$ cat src/rtl/vdp_super_vram_scheduler.sv
// Super-res VRAM slot scheduler: time is cut into 4-clock slots, each granted to
// refresh, display fetch, CPU or command engine, with one registered SDRAM request per slot.
module vdp_super_vram_scheduler #(
  parameter int REFRESH_INTERVAL = 390,
  parameter int REFRESH_MAX      = 7
) (
  input  logic        clk,
  input  logic        reset,
  input  logic        phase_sync,
  input  logic        super_res_drawing,
  input  logic [16:0] disp_addr,
  output logic [31:0] disp_data,
  output logic        disp_valid,
  input  logic        cpu_req,
  input  logic [18:0] cpu_addr,
  input  logic        cpu_we,
  input  logic [7:0]  cpu_wdata,
  output logic        cpu_ack,
  output logic [7:0]  cpu_rdata,
  input  logic        cmd_req,
  input  logic [16:0] cmd_addr,
  input  logic        cmd_we,
  input  logic [3:0]  cmd_be,
  input  logic [31:0] cmd_wdata,
  output logic        cmd_ack,
  output logic [31:0] cmd_rdata,
  output logic [16:0] mem_addr,
  output logic [31:0] mem_wdata,
  output logic [3:0]  mem_be,
  output logic        mem_rd,
  output logic        mem_we,
  output logic        mem_refresh,
  input  logic [31:0] mem_rdata
);
  localparam int CW = $clog2(REFRESH_INTERVAL);
  localparam int PW = $clog2(REFRESH_MAX + 1);

  typedef enum logic [2:0] {OWN_IDLE, OWN_REF, OWN_DISP, OWN_CPU, OWN_CMD} owner_t;

  owner_t        r_owner, w_owner_next, w_grant;
  logic [1:0]    r_phase, w_phase_next;
  logic [PW-1:0] r_pending, w_pending_next;
  logic [CW-1:0] r_refcnt, w_refcnt_next;
  logic          r_rr_cmd, w_rr_cmd_next;
  logic [1:0]    r_lane, w_lane_next;
  logic          r_slot_we, w_slot_we_next;
  logic [16:0]   r_mem_addr, w_mem_addr_next;
  logic [31:0]   r_mem_wdata, w_mem_wdata_next;
  logic [3:0]    r_mem_be, w_mem_be_next;
  logic          r_mem_rd, w_mem_rd_next, r_mem_we, w_mem_we_next;
  logic          r_mem_refresh, w_mem_refresh_next;
  logic [31:0]   r_disp_data, w_disp_data_next, r_cmd_rdata, w_cmd_rdata_next;
  logic [7:0]    r_cpu_rdata, w_cpu_rdata_next;
  logic          r_disp_valid, w_disp_valid_next;
  logic          r_cpu_ack, w_cpu_ack_next, r_cmd_ack, w_cmd_ack_next;
  logic          w_slot_start, w_credit, w_ref_grant;

  // A phase_sync in the phase-0 cycle restarts the slot, so no grant is taken.
  assign w_slot_start = (r_phase == 2'd0) && !phase_sync;
  assign w_ref_grant  = w_slot_start && (w_grant == OWN_REF);

  always_comb begin
    w_grant = OWN_IDLE;
    if (r_pending == PW'(REFRESH_MAX))   w_grant = OWN_REF;
    else if (super_res_drawing)          w_grant = OWN_DISP;
    else if (r_pending != '0)            w_grant = OWN_REF;
    else if (cpu_req && cmd_req)         w_grant = r_rr_cmd ? OWN_CMD : OWN_CPU;
    else if (cpu_req)                    w_grant = OWN_CPU;
    else if (cmd_req)                    w_grant = OWN_CMD;
  end

  always_comb begin
    w_credit      = (r_refcnt == CW'(REFRESH_INTERVAL - 1));
    w_refcnt_next = w_credit ? '0 : r_refcnt + CW'(1);
    w_pending_next = r_pending;
    if (w_credit && !w_ref_grant && (r_pending != PW'(REFRESH_MAX)))
      w_pending_next = r_pending + PW'(1);
    else if (!w_credit && w_ref_grant)
      w_pending_next = r_pending - PW'(1);
  end

  always_comb begin
    w_phase_next       = phase_sync ? 2'd0 : r_phase + 2'd1;
    w_owner_next       = r_owner;
    w_rr_cmd_next      = r_rr_cmd;
    w_lane_next        = r_lane;
    w_slot_we_next     = r_slot_we;
    w_mem_addr_next    = r_mem_addr;
    w_mem_wdata_next   = r_mem_wdata;
    w_mem_be_next      = r_mem_be;
    w_mem_rd_next      = 1'b0;
    w_mem_we_next      = 1'b0;
    w_mem_refresh_next = 1'b0;
    w_disp_data_next   = r_disp_data;
    w_cpu_rdata_next   = r_cpu_rdata;
    w_cmd_rdata_next   = r_cmd_rdata;
    w_disp_valid_next  = 1'b0;
    w_cpu_ack_next     = 1'b0;
    w_cmd_ack_next     = 1'b0;
    if (w_slot_start) begin
      w_owner_next = w_grant;
      case (w_grant)
        OWN_REF: w_mem_refresh_next = 1'b1;
        OWN_DISP: begin
          w_mem_addr_next = disp_addr;
          w_mem_be_next   = 4'hF;
          w_slot_we_next  = 1'b0;
          w_mem_rd_next   = 1'b1;
        end
        OWN_CPU: begin
          w_mem_addr_next  = cpu_addr[18:2];
          w_mem_be_next    = cpu_we ? (4'b0001 << cpu_addr[1:0]) : 4'hF;
          w_mem_wdata_next = {4{cpu_wdata}};
          w_lane_next      = cpu_addr[1:0];
          w_slot_we_next   = cpu_we;
          w_mem_rd_next    = !cpu_we;
          w_mem_we_next    = cpu_we;
          w_rr_cmd_next    = 1'b1;
        end
        OWN_CMD: begin
          w_mem_addr_next  = cmd_addr;
          w_mem_be_next    = cmd_we ? cmd_be : 4'hF;
          w_mem_wdata_next = cmd_wdata;
          w_slot_we_next   = cmd_we;
          w_mem_rd_next    = !cmd_we;
          w_mem_we_next    = cmd_we;
          w_rr_cmd_next    = 1'b0;
        end
        default: ;
      endcase
    end
    // Read data lands in phase 2; a truncated slot delivers neither data nor ack.
    if ((r_phase == 2'd2) && !phase_sync) begin
      case (r_owner)
        OWN_DISP: begin
          w_disp_data_next  = mem_rdata;
          w_disp_valid_next = 1'b1;
        end
        OWN_CPU: begin
          if (!r_slot_we) w_cpu_rdata_next = mem_rdata[{r_lane, 3'b000} +: 8];
          w_cpu_ack_next = 1'b1;
        end
        OWN_CMD: begin
          if (!r_slot_we) w_cmd_rdata_next = mem_rdata;
          w_cmd_ack_next = 1'b1;
        end
        default: ;
      endcase
    end
  end

  always_ff @(posedge clk or posedge reset) begin
    if (reset) begin
      r_phase       <= '0;
      r_owner       <= OWN_IDLE;
      r_pending     <= '0;
      r_refcnt      <= '0;
      r_rr_cmd      <= 1'b0;
      r_lane        <= '0;
      r_slot_we     <= 1'b0;
      r_mem_addr    <= '0;
      r_mem_wdata   <= '0;
      r_mem_be      <= '0;
      r_mem_rd      <= 1'b0;
      r_mem_we      <= 1'b0;
      r_mem_refresh <= 1'b0;
      r_disp_data   <= '0;
      r_cpu_rdata   <= '0;
      r_cmd_rdata   <= '0;
      r_disp_valid  <= 1'b0;
      r_cpu_ack     <= 1'b0;
      r_cmd_ack     <= 1'b0;
    end else begin
      r_phase       <= w_phase_next;
      r_owner       <= w_owner_next;
      r_pending     <= w_pending_next;
      r_refcnt      <= w_refcnt_next;
      r_rr_cmd      <= w_rr_cmd_next;
      r_lane        <= w_lane_next;
      r_slot_we     <= w_slot_we_next;
      r_mem_addr    <= w_mem_addr_next;
      r_mem_wdata   <= w_mem_wdata_next;
      r_mem_be      <= w_mem_be_next;
      r_mem_rd      <= w_mem_rd_next;
      r_mem_we      <= w_mem_we_next;
      r_mem_refresh <= w_mem_refresh_next;
      r_disp_data   <= w_disp_data_next;
      r_cpu_rdata   <= w_cpu_rdata_next;
      r_cmd_rdata   <= w_cmd_rdata_next;
      r_disp_valid  <= w_disp_valid_next;
      r_cpu_ack     <= w_cpu_ack_next;
      r_cmd_ack     <= w_cmd_ack_next;
    end
  end

  assign mem_addr    = r_mem_addr;
  assign mem_wdata   = r_mem_wdata;
  assign mem_be      = r_mem_be;
  assign mem_rd      = r_mem_rd;
  assign mem_we      = r_mem_we;
  assign mem_refresh = r_mem_refresh;
  assign disp_data   = r_disp_data;
  assign disp_valid  = r_disp_valid;
  assign cpu_rdata   = r_cpu_rdata;
  assign cpu_ack     = r_cpu_ack;
  assign cmd_rdata   = r_cmd_rdata;
  assign cmd_ack     = r_cmd_ack;
endmodule

$ cat config.mk
export PLATFORM = ihp-sg13g2
export DESIGN_NAME = vdp_super_vram_scheduler
export DESIGN_NICKNAME = d
export VERILOG_FILES = /design/src/rtl/vdp_super_vram_scheduler.sv
export SDC_FILE = /design/constraint.sdc
export NUM_CORES = 1
export LEC_CHECK = 0
export ABC_AREA = 1
export BUFFER_PORTS_ARGS = -buffer_cell sg13g2_buf_2
export CORE_UTILIZATION = 46
export CTS_BUF_LIST = sg13g2_buf_16
export CTS_CLUSTER_SIZE = 5
export DETAILED_ROUTE_END_ITERATION = 8
export HOLD_SLACK_MARGIN = 0.08
export PLACE_DENSITY = 0.78
export SYNTH_ARGS = -nofsm -noshare
export SYNTH_HDL_FRONTEND = slang
export SYNTH_SLANG_ARGS = --single-unit
$ cat constraint.sdc
create_clock -name clk -period 3.4 [get_ports clk]
set_input_delay 0.51 -clock clk [delete_from_list [all_inputs] [get_ports clk]]
set_output_delay 0.51 -clock clk [all_outputs]
set_load 0.01 [all_outputs]
After elaboration in Yosys (flattened, before gate mapping)
Cells that the tools add are included.

Bits in registers: 152. Input bits: 137.

Add/subtract/negate cells: 4. Eq/ne operators: 11. Shift-type cells: 2. Mux-type cells: 30. Bitwise operators: 1. Reductions and logical operators: 23.

Operator list (count): $pmux 32 s2 (1); $pmux 17 s3 (1); $shiftx 32x6->8 (1); $mux 3 (9); $eq 3x2->1 const B (4); $pmux 4 s3 (1); $mux 1 (10); $add 9x1->9 const B (1); $eq 3x3->1 const B (3); $eq 9x9->1 const B (1); $mux 9 (1); $mux 4 (2); $reduce_and 2->1 (4); $logic_and 1x1->1 (7); $pmux 1 s3 (2); $reduce_and 3->1 (2); $reduce_bool 3->1 (2); $logic_not 1->1 (5); $pmux 1 s2 (2); $reduce_bool 2->1 (2); $shl 1x2->4 const A (1); $add 3x1->3 const B (1); $eq 3x1->1 const B (1); $ne 3x3->1 const B (1); other kinds (6) (6).

Logic depth before layout (Yosys ltp)
Gate-level depths: netlist (run 1).

Depth in word-level cells: 12. Depth in mapped cells: 12. Mapped depth without buffers: 9.

Worst setup path after synthesis (run 1)
No wires, ideal clock.

Kind: input port to flip-flop. Start point: input port cpu_req. End point: register r_slot_we. Setup time: 129 ps. Arrival time: 1303 ps. Slack: 1969 ps. Cell stages on the path: 10. Buffers on the path: 3. Cell sequence: inv_1 a21oi_1 nor2b_2 buf_8 nor2_1 buf_4 nand2_2 nand2_2 buf_4 o21ai_1.

Word-level cells in the longest chain between the ends: 8.

Ends and longest elaborated chain: start: declaration (RTL line 14) `input logic cpu_req,`; $mux 3 / $logic_and 1x1->1 (equally long branches) (RTL line 68, 67); $mux 3 (*) (RTL line 67) `else if (cpu_req && cmd_req) w_grant = r_rr_cmd ? OWN_CMD : OWN_CPU;`; $mux 3 (*) (RTL line 66) `else if (r_pending != '0) w_grant = OWN_REF;`; $mux 3 (*) (RTL line 65) `else if (super_res_drawing) w_grant = OWN_DISP;`; $mux 3 (*) (RTL line 64) `if (r_pending == PW'(REFRESH_MAX)) w_grant = OWN_REF;`; $eq 3x3->1 / $eq 3x2->1 (equally long branches) (RTL line 102) `case (w_grant)`; $reduce_bool 3->1 (no line); $reduce_and 2->1 (no line); end signal: assignment (RTL line 180) `r_slot_we <= w_slot_we_next;`; end: declaration (RTL line 46) `logic r_slot_we, w_slot_we_next;`.

Every way passes the cells marked *; elsewhere a longest branch is shown, timed or not. A chain may end at the register's enable or synchronous reset.

Worst setup path after layout (run 1)
Start point: input port phase_sync. End point: register r_disp_data[14] (netlist: disp_data[14]).

Word-level cells in the longest chain between the ends: 3.

Ends and longest elaborated chain: start: declaration (RTL line 9) `input logic phase_sync,`; $logic_not 1->1 (RTL line 133) `if ((r_phase == 2'd2) && !phase_sync) begin`; $logic_and 1x1->1 (RTL line 133); $reduce_and 2->1 (no line); end signal: assignment (RTL line 187) `r_disp_data <= w_disp_data_next;`; end: declaration (RTL line 52) `logic [31:0] r_disp_data, w_disp_data_next, r_cmd_rdata, w_cmd_rdata_next;`.

Every way passes these cells.

==> results of run 1 <==
path summary, 6_finish.rpt:
check,from,to,slack (ns),cells after the start
hold / removal,r_owner[0],cmd_ack,0.28,1
setup reg to reg,r_pending[0],mem_wdata[22],1.56,11
max in group asynchronous,reset,mem_wdata[9],1.91,6
hold reg to reg,r_owner[0],cmd_ack,0.28,1
setup / recovery,phase_sync,disp_data[14],1.50,9
min in group asynchronous,reset,cmd_rdata[17],0.57,2
where the power goes:
part,internal (mW),switching [mW]
logic,0.628,0.790
registers,3.26,0.246
clock network,2.09,0.736
registers in the layout, summed over array words and instances (netlist names):
signal	flops
cmd_rdata	32
disp_data	32
mem_wdata	32
mem_addr	17
r_refcnt	9
cpu_rdata	8
mem_be	4
r_owner	3
r_pending	3
r_lane	2
r_phase	2
cmd_ack	1
cpu_ack	1
disp_valid	1
mem_rd	1
mem_refresh	1
mem_we	1
r_rr_cmd	1
r_slot_we	1
metrics by stage:
stage	setup slack (ns)	hold WS [ns]
3_3_place_gp	1.403	0.2767
5_1_grt	1.384	0.2973
2_1_floorplan	0.09264	0.2592
6_report	1.502	0.2849
4_1_cts	1.570	0.2838
3_5_place_dp	1.320	0.2776
cell type report:
cell class,count,area [sq um],area share (%)
repair buffers,350,3025,16.95
clock buffers,49,2223,12.46
flip-flops and latches,152,7446,41.74
inverters,61,339.3,1.902
clock inverters,8,43.55,0.2441
multi-input cells,577,4765,26.71
cell families after synthesis:
kind of cell / Yosys count / share of synthesized area, %
XOR/XNOR: 3 / 0.3330
buffers and inverters: 104 / 6.619
multiplexers: 8 / 1.110
AND/OR/NAND/NOR: 418 / 24.67
flip-flops: 152 / 56.94
AO/OA/AOI/OAI: 148 / 10.32
metal layers:
layer	vias up	part of all wire (%)	track usage, %	routed length [microns]
Metal2	3048	48	24.09	16020
Metal4	0	2.6	0.3552	872
Metal1	3501	-	-	-
Metal5	-	0	0	0
Metal3	135	49	18.16	16270
worst max-delay path, delay by kind of cell:
| kind | cells | cell delay [ns] |
|---|---|---|
| buf+inv | 4 | 0.72 |
| compound gates | 1 | 0.08 |
| simple gates | 4 | 0.75 |
cell usage in the layout (no fill, tap or decap), drive strengths merged:
cell and instances:
nor3 8, a21o 1, nor2 94, and2 49, nor4 2, mux2 8
nand4 2, a22oi 2, dfrbpq 152, o21ai 71, nand2 234, buf 399
a21oi 74, nor2b 4, inv 69, nand2b 4, xnor2 3, or2 1
nand3 20
==> run_results.csv, run 1 <==
group,metric,value,unit
status,status,"finished with violations",
status,violations,"max-fanout violations",
grt,grt_pass1_wl,49.38,mm
job,max_cap_viol_count,0,
worst_hold_path,hold_class,"reg -> reg",
setup_path,critPathMaxStageDelay,0.38,ns
timing,grt_setup_unrepaired,"no",
placed_design,hpwlAfterDp,25.86,mm
route,drtPass1Iterations,4,
timing,max_freq,527.0,MHz
setup_path,worst_path_max_delay_cell,"nor2_1",
placed_design,post_dp_cell_area,15570,sq um
logic_synthesis,synth_area,13080,sq um
timing,finalCritPeriodShare,55.81,%
layout,num-fill-cells,1393,
clocking,postCtsSetupBuffers,0,
clocking,clk_pin_slew,0.02,ns
floorplan,taps,0,
floorplan,coreArea,27940,sq um
timing,setup_viol,0,
route,drt-vias-per-instance,5.584,
floorplan,fp.dieArea,41450,sq um
route,num_vias,6684,
pwr,leakage,779.1,nW
clocking,clk_path_buf_depth,3,
clocking,cts-resized-gates,0,
setup_path,crit_chain,"buf_2, nor2_1, nand4_1, nor2_1, buf_1, buf_1, buf_1, nor2_1, a21oi_1",
clocking,ctsHoldBuffers,0,
floorplan,start_util,46.80,%
route,routedWlPerCell,27.71,microns
setup_path,critPathKind,"in -> reg",
floorplan,die_y,203.6,microns
clocking,cts_inserted_buffers,49,
route,routed_wl,33.16,mm
logic_synthesis,ys_top_cells_by_area,"dfrbpq_1 57%, nand2_1 13%, a21oi_1 5.1%",
clocking,cts_root_buf,"buf_16",
placed_design,globalplace.congestion,0.6345,
logic_synthesis,synth_ff_type,"dfrbpq_1",
layout,antenna_cells,0,
layout,final_util,63.85,%
floorplan,placementRows,44,
grt,antenna_found_initial,0,
timing,fin_setup_tns,0,ns
setup_path,crit_required,3.56,ns
placed_design,portBuffers,267,
route,postRouteAntennaNets,0,
clocking,cts.sinks,152,
logic_synthesis,synth_top_area_share,56.94,%
timing,slew_viol_final,0,
layout,layout.cells.non_filler,1197,
logic_synthesis,yosys-top-cells-count,"231 x nand2_1, 152 x dfrbpq_1, 92 x nor2_1",
timing,max_slew_margin,70.13,%
setup_path,critPathArrivalTime,2.06,ns
layout,area_growth,36.44,%
timing,hold_viol,0,
floorplan,ioPinCount,268,
grt,grt_pass1_vias,6989,
logic_synthesis,syn_avg_cell_area,15.70,sq um
clocking,tritoncts,"done",
setup_path,start_kind,"primary input",
layout,final_area,17840,sq um
route,drc,0,
setup_path,cp-end-kind,"register",
logic_synthesis,ys_types,27,
layout,drive_above_1_share,27.07,%
timing,worst_pin_slew,0.7490,ns
timing,min_period,1.898,ns
timing,skew,0.009557,ns
logic_synthesis,yosysWarnings,1,
grt,overflow,0,
pwr,cellPowerDensity,434.5,nW/um^2
placed_design,placed_cells,1140,
clocking,cts_max_level,5,
pwr,power,7.753,mW
pwr,ir_worst_vdd,9.039,mV
floorplan,die_x,203.6,microns
logic_synthesis,synth-seq-area-share,56.94,%
clocking,clkLatencyLatePin,0.29,ns
logic_synthesis,syn_nets,970,
timing,drv_fanout,1,
logic_synthesis,ys_ff_latch,152,
logic_synthesis,yosysMostFrequentCell,"nand2_1",
layout,nets,1328,
route,drtIter0Drc,293,
grt,grt_usage,10.50,%
setup_path,worstPathMaxFanout,8,
grt,grt_max_degree,17,
logic_synthesis,yosys.area.top_type,"dfrbpq_1",
logic_synthesis,synth_cells,833,
No activity file was read; power rests on OpenSTA's default activity.
==> inputs of run 2 (changes only) <==
--- a/config.mk
+++ b/config.mk
@@ -5,7 +5,7 @@
 export SDC_FILE = /design/constraint.sdc
 export NUM_CORES = 1
 export LEC_CHECK = 0
-export ABC_AREA = 1
+export ABC_AREA = 0
 export BUFFER_PORTS_ARGS = -buffer_cell sg13g2_buf_2
 export CORE_UTILIZATION = 46
 export CTS_BUF_LIST = sg13g2_buf_16
==> constraint.sdc (replaced) <==
create_clock -name clk -period 1.7 [get_ports clk]
set_input_delay 0.255 -clock clk [delete_from_list [all_inputs] [get_ports clk]]
set_output_delay 0.255 -clock clk [all_outputs]
set_load 0.01 [all_outputs]
==> run_results.csv, run 2 <==
group,metric,value,unit
timing,worst_pin_slew,0.2973,ns
route,postRouteAntennaNets,0,
setup_path,crit_required,1.88,ns
floorplan,die_x,199.7,microns
layout,final_common_cell,"buf_2",
pwr,comb_power_share,16.5,%
pwr,p_int,11.74,mW
timing,fin_setup_tns,0,ns
placed_design,globalplace.congestion,0.6164,
floorplan,ioPinCount,268,
pwr,clockPowerShare,38.2,%
grt,overflow,0,
route,drt-vias-per-instance,6.017,
layout,antenna_cells,0,
floorplan,placementRows,43,
timing,grt_setup_unrepaired,"no",
logic_synthesis,synth_top_area_share,59.66,%
setup_path,worstPathMaxFanout,8,
floorplan,start_util,46.78,%
grt,grt_max_degree,17,
route,routed_wl,30.50,mm
clocking,cts_max_level,5,
logic_synthesis,ys_types,29,
timing,setup_viol,0,
floorplan,die_y,199.7,microns
pwr,leakage,748.0,nW
setup_path,critPathMaxStageDelay,0.25,ns
logic_synthesis,syn_avg_cell_area,21.56,sq um
layout,drive_above_1_share,34.50,%
logic_synthesis,synth_area,12480,sq um
clocking,postCtsSetupBuffers,0,
setup_path,critPathArrivalTime,1.70,ns
logic_synthesis,ys_top_cells_by_area,"dfrbpq_1 60%, mux2_1 11%, a21oi_1 4.9%",
clocking,clkLatencyLatePin,0.30,ns
setup_path,path_buf_inv,2,
logic_synthesis,yosys.area.top_type,"dfrbpq_1",
placed_design,hpwlAfterDp,23.87,mm
logic_synthesis,synth_cells,579,
setup_path,crit_chain,"nor4_2, o21ai_1, a21o_1, buf_1, buf_1, a221oi_1, a21o_1",
job,max_cap_viol_count,0,
setup_path,start_kind,"register",
layout,final_cell_mix,"273 x buf_2, 152 x dfrbpq_1, 79 x mux2_1",
route,drtIter0Drc,239,
clocking,cts.sinks,152,
logic_synthesis,synth-seq-area-share,59.66,%
clocking,tritoncts,"done",
logic_synthesis,yosys-top-cells-count,"152 x dfrbpq_1, 79 x mux2_1, 67 x a21oi_1",
logic_synthesis,yosysWarnings,1,
route,num_vias,5686,
pwr,ir_worst_vdd,9.070,mV
logic_synthesis,syn_nets,716,
setup_path,crit_family,"compound AO/OA/AOI/OAI gates",
pwr,pwr-share-seq,45.4,%
timing,finalCritPeriodShare,89.25,%
floorplan,taps,0,
floorplan,fp.dieArea,39890,sq um
clocking,clk_path_buf_depth,3,
pwr,cellPowerDensity,851.1,nW/um^2
status,violations,"max-fanout violations",
floorplan,coreArea,26680,sq um
logic_synthesis,yosysMostFrequentCell,"dfrbpq_1",
timing,drv_fanout,1,
clocking,cts_inserted_buffers,49,
grt,grt_usage,9.939,%
worst_hold_path,hold_class,"in -> reg",
setup_path,worst_path_max_delay_cell,"nor4_2",
setup_path,cp-end-kind,"register",
timing,max_slew_margin,88.14,%
grt,antenna_found_initial,0,
clocking,clk_pin_slew,0.02,ns
logic_synthesis,ys_ff_latch,152,
logic_synthesis,synth_ff_type,"dfrbpq_1",
timing,slew_viol_final,0,
grt,grt_pass1_wl,44.54,mm
timing,min_period,1.517,ns
grt,grt_pass1_vias,6044,
layout,final_util,65.11,%
placed_design,portBuffers,267,
setup_path,critPathKind,"reg -> reg",
pwr,power_switching,3.044,mW
route,drc,0,
route,drtPass1Iterations,4,
layout,nets,1076,
pwr,switching_share,20.59,%
timing,skew,0.03394,ns
layout,area_growth,39.19,%
timing,hold_viol,0,
route,routedWlPerCell,32.28,microns
status,status,"finished with violations",
clocking,cts_root_buf,"buf_16",
timing,max_freq,659.1,MHz
[run 2: cell types whose count changed after synthesis, sizes merged, moves of 4 or more]
cell,delta
a21o,+18
a21oi,-7
a221oi,+20
and2,-39
inv,-31
mux2,+71
mux4,+8
nand2,-224
nand3,-4
nand3b,+20
nor2,-48
o21ai,-45
xor2,+4
[run 2: final timing paths]
kind                                   start  slack, ns  cells past startpoint       endpoint
worst max-delay path            r_pending[0]       0.18                      7   mem_addr[15]
max in group asynchronous              reset       0.92                      4  disp_data[24]
worst min register to register    r_owner[0]       0.28                      2     r_owner[0]
min in group asynchronous              reset       0.34                      3  disp_data[19]
worst max register to register  r_pending[0]       0.18                      7   mem_addr[15]
worst min-delay path            mem_rdata[3]       0.17                      2   disp_data[3]
[run 2: cell type report]
class	count	area [sq um]
fill	1197	9310
timing repair buffer	352	3084
multi-input combinational	354	4407
clock inverter	8	43.55
inverter	30	168.7
sequential	152	7446
clock buffer	49	2223
[run 2: power by group through the flow]
stage / Combinational (mW) / Sequential, mW / Clock (mW)
global placement: 2.37 / 6.70 / 0
floorplan: 1.06 / 6.82 / 0
detailed placement: 2.41 / 6.72 / 0
global route: 2.62 / 6.79 / 5.87
CTS: 2.45 / 6.71 / 5.67
finish: 2.43 / 6.71 / 5.64
[run 2: what timing repair did]
action                                 CTS  global route
setup endpoints to repair                0             0
hold buffers                             0             2
gates resized for setup                  0             0
endpoints found under the hold margin    0             2
[run 2: routing by layer]
layer | global-route usage (%) | wire length (microns) | vias to the layer above
Metal5 | 0 | 21 | -
Metal1 | - | - | 2917
Metal2 | 23.80 | 15740 | 2651
Metal4 | 0.1670 | 579 | 5
Metal3 | 16.50 | 14160 | 113
[run 2: stage by stage]
step	worst slack, ns	hold WS [ns]	area (sq um)	cells	power, mW
finish	0.1828	0.1689	17370	945	14.79
CTS	0.1766	0.09473	17340	943	14.83
floorplan	0.5238	0.2550	12490	579	7.886
global placement	0.2134	0.2717	15070	886	9.071
detailed placement	0.1161	0.2722	15070	886	9.134
global route	0.04816	0.09006	17370	945	15.28
[run 2: cells by family (layout without fill, tap and decap cells)]
family / Yosys count / in the layout / synth area share [%]
AOI/OAI and AO/OA: 133 / 133 / 11.11
DFF: 152 / 152 / 59.66
buffers and inverters: 73 / 439 / 5.030
and+or+nand+nor: 125 / 125 / 9.231
muxes: 87 / 87 / 13.93
xor gates and xnor gates: 9 / 9 / 1.047
==> inputs of run 3 (changes only) <==
--- a/config.mk
+++ b/config.mk
@@ -7,6 +7,7 @@
 export LEC_CHECK = 0
 export ABC_AREA = 0
 export BUFFER_PORTS_ARGS = -buffer_cell sg13g2_buf_2
+export CORE_ASPECT_RATIO = 1.25
 export CORE_UTILIZATION = 46
 export CTS_BUF_LIST = sg13g2_buf_16
 export CTS_CLUSTER_SIZE = 5
==> run_results.csv, run 3 (synthesis gave the netlist of run 2 again) <==
group,metric,value,unit
timing,min_period,1.433,ns
setup_path,cp-end-kind,"register",
setup_path,reg2reg_slack,0.27,ns
route,drtPass1Iterations,5,
timing,hold_viol,0,
grt,grt_max_degree,17,
layout,drive_above_1_share,35.52,%
clocking,clk_path_buf_depth,3,
clocking,cts_root_buf,"buf_16",
floorplan,taps,0,
route,num_vias,5712,
clocking,cts_max_level,5,
route,postRouteAntennaNets,0,
timing,slew_viol_final,0,
floorplan,die_x,182.3,microns
setup_path,critPathArrivalTime,1.60,ns
pwr,ir_worst_vdd,8.556,mV
grt,antenna_found_initial,0,
layout,multiInputGateArea,4407,sq um
route,routed_wl,31.12,mm
timing,max_slew_margin,87.66,%
clocking,tritoncts,"done",
setup_path,reg2reg_from,"r_pending[1]",
setup_path,start_kind,"register",
status,status,"finished with violations",
timing,finalCritPeriodShare,84.29,%
worst_hold_path,worstHoldStart,"phase_sync",
floorplan,start_util,46.83,%
layout,final_cell_mix,"279 x buf_2, 152 x dfrbpq_1, 79 x mux2_1",
timing,grt_setup_unrepaired,"no",
clocking,cts-resized-gates,0,
layout,regArea,7446,sq um
layout,final_util,65.43,%
clocking,clkLatencyLatePin,0.29,ns
floorplan,fp.dieArea,39960,sq um
pwr,cellPowerDensity,849.4,nW/um^2
setup_path,crit_required,1.86,ns
timing,setup_viol,0,
setup_path,crit_path_start,"r_pending[1]",
route,drt-vias-per-instance,6.038,
timing,worst_pin_slew,0.3094,ns
layout,area_growth,39.72,%
timing,fin_setup_tns,0,ns
placed_design,portBuffers,267,
timing,skew,0.01048,ns
grt,grt_pass1_vias,6190,
grt,grt_pass1_wl,46.40,mm
floorplan,placementRows,48,
clocking,clk_pin_slew,0.02,ns
placed_design,post_dp_cell_area,15170,sq um
clocking,ctsHoldBuffers,0,
grt,overflow,0,
floorplan,ioPinCount,268,
floorplan,coreArea,26650,sq um
grt,grt_usage,10.35,%
clocking,cts.sinks,152,
clocking,cts_inserted_buffers,49,
job,max_cap_viol_count,0,
route,drtIter0Drc,273,
route,routedWlPerCell,32.90,microns
setup_path,worstPathMaxFanout,8,
status,violations,"max-fanout violations",
timing,max_freq,697.9,MHz
setup_path,critPathKind,"reg -> reg",
pwr,leakage,744.2,nW
layout,final_common_cell,"buf_2",
layout,nets,1077,
clocking,postCtsSetupBuffers,0,
placed_design,globalplace.congestion,0.6198,
timing,drv_fanout,1,
layout,final_area,17440,sq um
route,drc,0,
layout,num-fill-cells,1189,
floorplan,die_y,219.2,microns
layout,antenna_cells,0,
placed_design,hpwlAfterDp,23.80,mm
worst_hold_path,hold_class,"in -> reg",
==> run 3: cell count changes in the layout (fill, tap and decap cells not counted), sizes merged <==
cell | before | now
dlygate4sd3 | 2 | 0
buf | 399 | 402
==> run 3: through the flow <==
step / cells / hold WS (ns) / total power, mW / setup WS (ns)
after floorplan: 579 / 0.2550 / 7.886 / 0.5238
after global placement: 889 / 0.2711 / 9.072 / 0.3362
after detailed placement: 889 / 0.2825 / 9.129 / 0.2693
after CTS: 946 / 0.1024 / 14.87 / 0.2654
after global routing: 946 / 0.1196 / 15.30 / 0.1267
final: 946 / 0.1273 / 14.81 / 0.2671
==> run 3: final cells by class <==
| type | count | area share, % |
|---|---|---|
| Clock buffer | 49 | 12.75 |
| Sequential cell | 152 | 42.70 |
| Multi-Input combinational cell | 354 | 25.27 |
| Clock inverter | 8 | 0.2497 |
| Timing Repair Buffer | 353 | 18.06 |
| Inverter | 30 | 0.9676 |
==> run 3: path summary, 6_finish.rpt <==
path	end	depth (start not counted)
max	mem_addr[1]	7
min	r_phase[1]	2
max reg2reg	mem_addr[1]	7
min reg2reg	r_refcnt[4]	1
max in group asynchronous	cmd_rdata[11]	5
min in group asynchronous	r_lane[0]	2
==> run 3: metal layers <==
| layer | wire length [microns] | track usage [%] | vias to the layer above |
|---|---|---|---|
| Metal2 | 15300 | 23.97 | 2665 |
| Metal3 | 15000 | 17.76 | 124 |
| Metal1 | - | - | 2921 |
| Metal4 | 776 | 0.3149 | 2 |
| Metal5 | 49 | 0 | - |
==> run 3: power breakdown <==
part	internal, mW	total, mW	switching [mW]
sequential	6.31	6.72	0.414
clock	4.18	5.66	1.48
combinational	1.26	2.43	1.17
total	11.8	14.8	3.06
==> run 3: critical path, stage by stage (launching register included) <==
cell      delay, ns
dfrbpq_1       0.20
buf_1          0.17
nand3_1        0.18
nand2_1        0.12
a21o_1         0.22
buf_1          0.19
buf_1          0.13
a21o_1         0.11
